`src/rtl/pulse_gen.sv`:
```
// rtl/pulse_gen.sv - programmable pulse-train generator for analyzer stimulus/loopback self-test
// Optional inverted-polarity output enabled by defining PULSE_GEN_POLARITY_EN.
module pulse_gen #(
  parameter int W_WIDTH = 8,
  parameter int W_COUNT = 8
) (
  input  logic               clk,
  input  logic               rst,
  input  logic               start,
  input  logic [W_WIDTH-1:0] width,
  input  logic [W_WIDTH-1:0] gap,
  input  logic [W_COUNT-1:0] count,
`ifdef PULSE_GEN_POLARITY_EN
  input  logic               polarity,
`endif
  output logic               ready,
  output logic               busy,
  output logic               pulse_out,
  output logic               done
);

  typedef enum logic [1:0] {IDLE, HIGH, LOW, FIN} state_e;

  localparam logic [W_WIDTH-1:0] ONE_W = W_WIDTH'(1);
  localparam logic [W_COUNT-1:0] ONE_C = W_COUNT'(1);

  state_e             state_q, state_d;
  logic [W_WIDTH-1:0] cnt_q, cnt_d;
  logic [W_WIDTH-1:0] width_q, width_d;
  logic [W_WIDTH-1:0] gap_q, gap_d;
  logic [W_COUNT-1:0] left_q, left_d;
  logic               pol_q, pol_d;
  logic               ready_d, busy_d, pulse_d, done_d;

  always_ff @(posedge clk) begin
    if (rst) begin
      state_q   <= IDLE;
      cnt_q     <= '0;
      width_q   <= '0;
      gap_q     <= '0;
      left_q    <= '0;
      pol_q     <= 1'b0;
      ready     <= 1'b1;
      busy      <= 1'b0;
      pulse_out <= 1'b0;
      done      <= 1'b0;
    end else begin
      state_q   <= state_d;
      cnt_q     <= cnt_d;
      width_q   <= width_d;
      gap_q     <= gap_d;
      left_q    <= left_d;
      pol_q     <= pol_d;
      ready     <= ready_d;
      busy      <= busy_d;
      pulse_out <= pulse_d;
      done      <= done_d;
    end
  end

  // cnt_q counts down the cycles left in the current HIGH or LOW phase, ending at 1
  always_comb begin
    state_d = state_q;
    cnt_d   = cnt_q;
    width_d = width_q;
    gap_d   = gap_q;
    left_d  = left_q;
    pol_d   = pol_q;
    case (state_q)
      IDLE: begin
        if (start) begin
          width_d = width;
          gap_d   = (gap == '0) ? ONE_W : gap;
`ifdef PULSE_GEN_POLARITY_EN
          pol_d   = polarity;
`endif
          if (width == '0 || count == '0) begin
            state_d = FIN;
          end else begin
            state_d = HIGH;
            cnt_d   = width;
            left_d  = count;
          end
        end
      end
      HIGH: begin
        if (cnt_q == ONE_W) begin
          if (left_q > ONE_C) begin
            state_d = LOW;
            cnt_d   = gap_q;
            left_d  = left_q - ONE_C;
          end else begin
            state_d = FIN;
          end
        end else begin
          cnt_d = cnt_q - ONE_W;
        end
      end
      LOW: begin
        if (cnt_q == ONE_W) begin
          state_d = HIGH;
          cnt_d   = width_q;
        end else begin
          cnt_d = cnt_q - ONE_W;
        end
      end
      default: begin
        state_d = IDLE;
        cnt_d   = '0;
        left_d  = '0;
      end
    endcase
  end

  // Outputs are decoded from the next state so they can be registered without extra latency
  always_comb begin
    ready_d = (state_d == IDLE);
    busy_d  = (state_d == HIGH) || (state_d == LOW);
    done_d  = (state_d == FIN);
    pulse_d = (state_d == HIGH) ^ pol_d;
  end

endmodule

```
`config.mk`:
```
export PLATFORM = asap7
export DESIGN_NAME = pulse_gen
export DESIGN_NICKNAME = d
export VERILOG_FILES = /design/src/rtl/pulse_gen.sv
export SDC_FILE = /design/constraint.sdc
export NUM_CORES = 1
export LEC_CHECK = 0
export ABC_AREA = 1
export BUFFER_PORTS_ARGS = -buffer_cell BUFx2_ASAP7_75t_R
export CAP_MARGIN = 20
export CORE_UTILIZATION = 60
export CORNER = TC
export DETAILED_ROUTE_END_ITERATION = 12
export GPL_TIMING_DRIVEN = 0
export HOLD_SLACK_MARGIN = 3.0
export PLACE_DENSITY = 0.85
export REMOVE_ABC_BUFFERS = 1
export SLEW_MARGIN = 20
export SYNTH_ARGS = -nofsm -noshare
export SYNTH_HDL_FRONTEND = slang
export SYNTH_SLANG_ARGS = --single-unit
export TNS_END_PERCENT = 100
```
`constraint.sdc`:
```
# times in ps, capacitances in fF
create_clock -name clk -period 410 [get_ports clk]
set_input_delay 20.5 -clock clk [delete_from_list [all_inputs] [get_ports clk]]
set_output_delay 20.5 -clock clk [all_outputs]
set_load 3 [all_outputs]
```
==> out/qor.csv <==
metric,value,unit
Max-Cap Viols,0,
worst hold stages,5,
CP startpoint kind,flop,
ANT nets after route,0,
core area,63.0,µm²
CP endpoint,busy,
final worst path period need,387,ps
Max rail drop VDD,2250,µV
Fill cells,319,
worst skew pair latency,55,ps
Syn Inst Count,329,
Placement Setup Slack,-11.0,ps
Cell Pwr Density,9710,nW/µm²
RSZ-0062 raised after global routing,false,
Slew Limit Headroom,29.5,%
M3 wire length,315,µm
commonest cells in the netlist,"51 x NOR2x1, 43 x NAND2x1, 42 x INVx1, 38 x DFFHQNx1, 32 x OAI21x1",
GR Util All Layers,8.59,%
Iter 0 DRT Violations,43,
Synthesis Warnings,1,
Worst Setup End Kind,flop,
final non-filler cell total,446,
Critical R2R Launch,state_q[1],
M2 wire length,275,µm
largest net degree at the start of global routing,24,
Reg2Reg Depth,6,
utilization after layout,71.7,%
largest family of logic cells by synthesized area,simple AND/OR/NAND/NOR gates,
Synth Register Bits,38,
xor/xnor share of the synthesized area,2.05,%
row count,29,
fin crit share,94.3,%
hold_ws,4.59,ps
share of post-route cells with drive strength above 1,34.5,%
Setup CP Type,reg -> reg,
die height,10.1,µm
ant diodes,0,
HP Start,count[6],
Area Growth Syn to Fin,15.4,%
Final Hold Vio Count,0,
Synth async-reset ratio,0,%
CTS sink count,38,
Worst setup startpoint,state_q[1],
Worst R2R End,busy,
Residual DRC,0,
M4 wire len,54,µm
Hold Crit Class,in -> reg,
Layout Nets,414,
Detailed Routing Iterations Pass 1,2,
Adder-Cell Fraction of Synth Area,0,%
post-synth cell types,31,
setup TNS,0,ps
area of the multi-input gates,25.0,µm²
final setup fails,0,
worst-margin pin slew,225,ps
Routed WL,667,µm
Die W,10.1,µm
clock slew at reported path FFs,34,ps
Leak,34.2,nW
ranking of synthesized cells by area,"DFFHQNx1 28%, NOR2x1 11%, NAND2x1 9.6%",
CTS buffer count,5,
routed len/inst,1.50,µm
HPWL Detailed,494,µm
deepest clock path buffer count,2,
critical path data required time,453,ps
R2R Setup Slk,23,ps
post-layout instance area,45.2,µm²
Boundary Pins,31,
initial core utilization,62.2,%
post-synth top area share,28.3,%
biggest area consumer among synthesized cells,DFFHQNx1,
Reg area,11.1,µm²
Tot Pwr,0.439,mW
Post-synth top flop,DFFHQNx1,
first-pass GRT wire length,1120,µm
TritonCTS clock tree,built,
total global routing overflow,0,
Port Buffers,30,
DR vias,2778,
Cells after DPL,408,
fraction of the mapped netlist area in simple logic gates,37.1,%
Pins Over Slew Limit,0,
vias in the first global route,2559,
CTS root buf,BUFx2,
Mapped Avg Cell Area,0.119,µm²
max layer used,M5,
CP Max Fanout,20,
fmax,2590,MHz
"count leader, synth",NOR2x1,
area post-placement,42.2,µm²
clk_skew,5.30,ps
Final Worst Setup Slack,23.4,ps
"Seq/Total Area, Yosys",28.3,%
outcome,completed,
Compound-Gate Fraction of Synth Area,24.7,%
Worst Path Arrival,429,ps
routed vias/inst,6.23,
die area,102,µm²
Mapped Area,39.2,µm²
Placer Congestion,0.511,
H-tree depth,2,
[layout make-up]
class,count,area share [%]
inverter,48,5.10
clock buffer,8,1.68
timing repair buffer,60,9.68
tap,58,3.74
sequential,38,24.5
multi-input combinational,234,55.3
[registers in the layout (all words and copies together), names as in the netlist]
register and flops:
ready 1, width_q 8, busy 1, cnt_q 8, gap_q 8, state_q 2, done 1, left_q 8
pulse_out 1
[worst max-delay path, stage by stage, from the launching register on]
cell,delay (ps)
DFFHQNx1,113
AND3x1,88
INVx2,64
NAND2x1,36
NOR2x1,26
XOR2x2,32
NOR2x1,10
[what timing repair did]
item	4_1_cts	5_1_grt
gates resized for setup	1	0
endpoints found under the setup margin	3	0
hold endpoints to repair	23	2
setup buffers	0	0
hold buffers	28	2
[power by group]
group / total [mW] / internal [mW] / leakage, nW / switching, mW
combinational: 0.214 / 0.0851 / 24.7 / 0.129
clock: 0.0666 / 0.0294 / 0.853 / 0.0372
sequential: 0.158 / 0.140 / 8.59 / 0.0185
[layer usage]
metal  track usage [%]  vias to the layer above
M3                17.3                      143
M1                   -                     1162
M4                2.39                       25
M5                2.62                        0
M6                   0                        0
M7                   0                        -
M2                19.5                     1448
[cell usage in the layout, fill, tap and decap left out, drive strengths merged]
master	n
AND2	10
AND3	8
AO21	2
AO22	3
AOI21	18
AOI221	1
BUF	68
DFFHQN	38
INV	48
NAND2	45
NAND3	13
NOR2	61
NOR3	1
OA21	30
OAI21	32
OR2	1
OR3	3
OR4	1
XNOR2	2
XOR2	3
[worst min path at each step]
stage | to | slack, ps
2_1_floorplan | left_q[0] | 15
3_3_place_gp | gap_q[6] | 49
3_5_place_dp | gap_q[6] | 49
4_1_cts | width_q[2] | 4
5_1_grt | gap_q[0] | 3
6_report | left_q[6] | 5
[cells by family (layout without fill, tap and decap cells)]
| family | Yosys count | after routing |
|---|---|---|
| DFF | 38 | 38 |
| xor gates and xnor gates | 5 | 5 |
| AOI/OAI and AO/OA | 86 | 86 |
| and+or+nand+nor | 143 | 143 |
| buffers and inverters | 57 | 116 |
No activity file was read; power rests on OpenSTA's default activity.
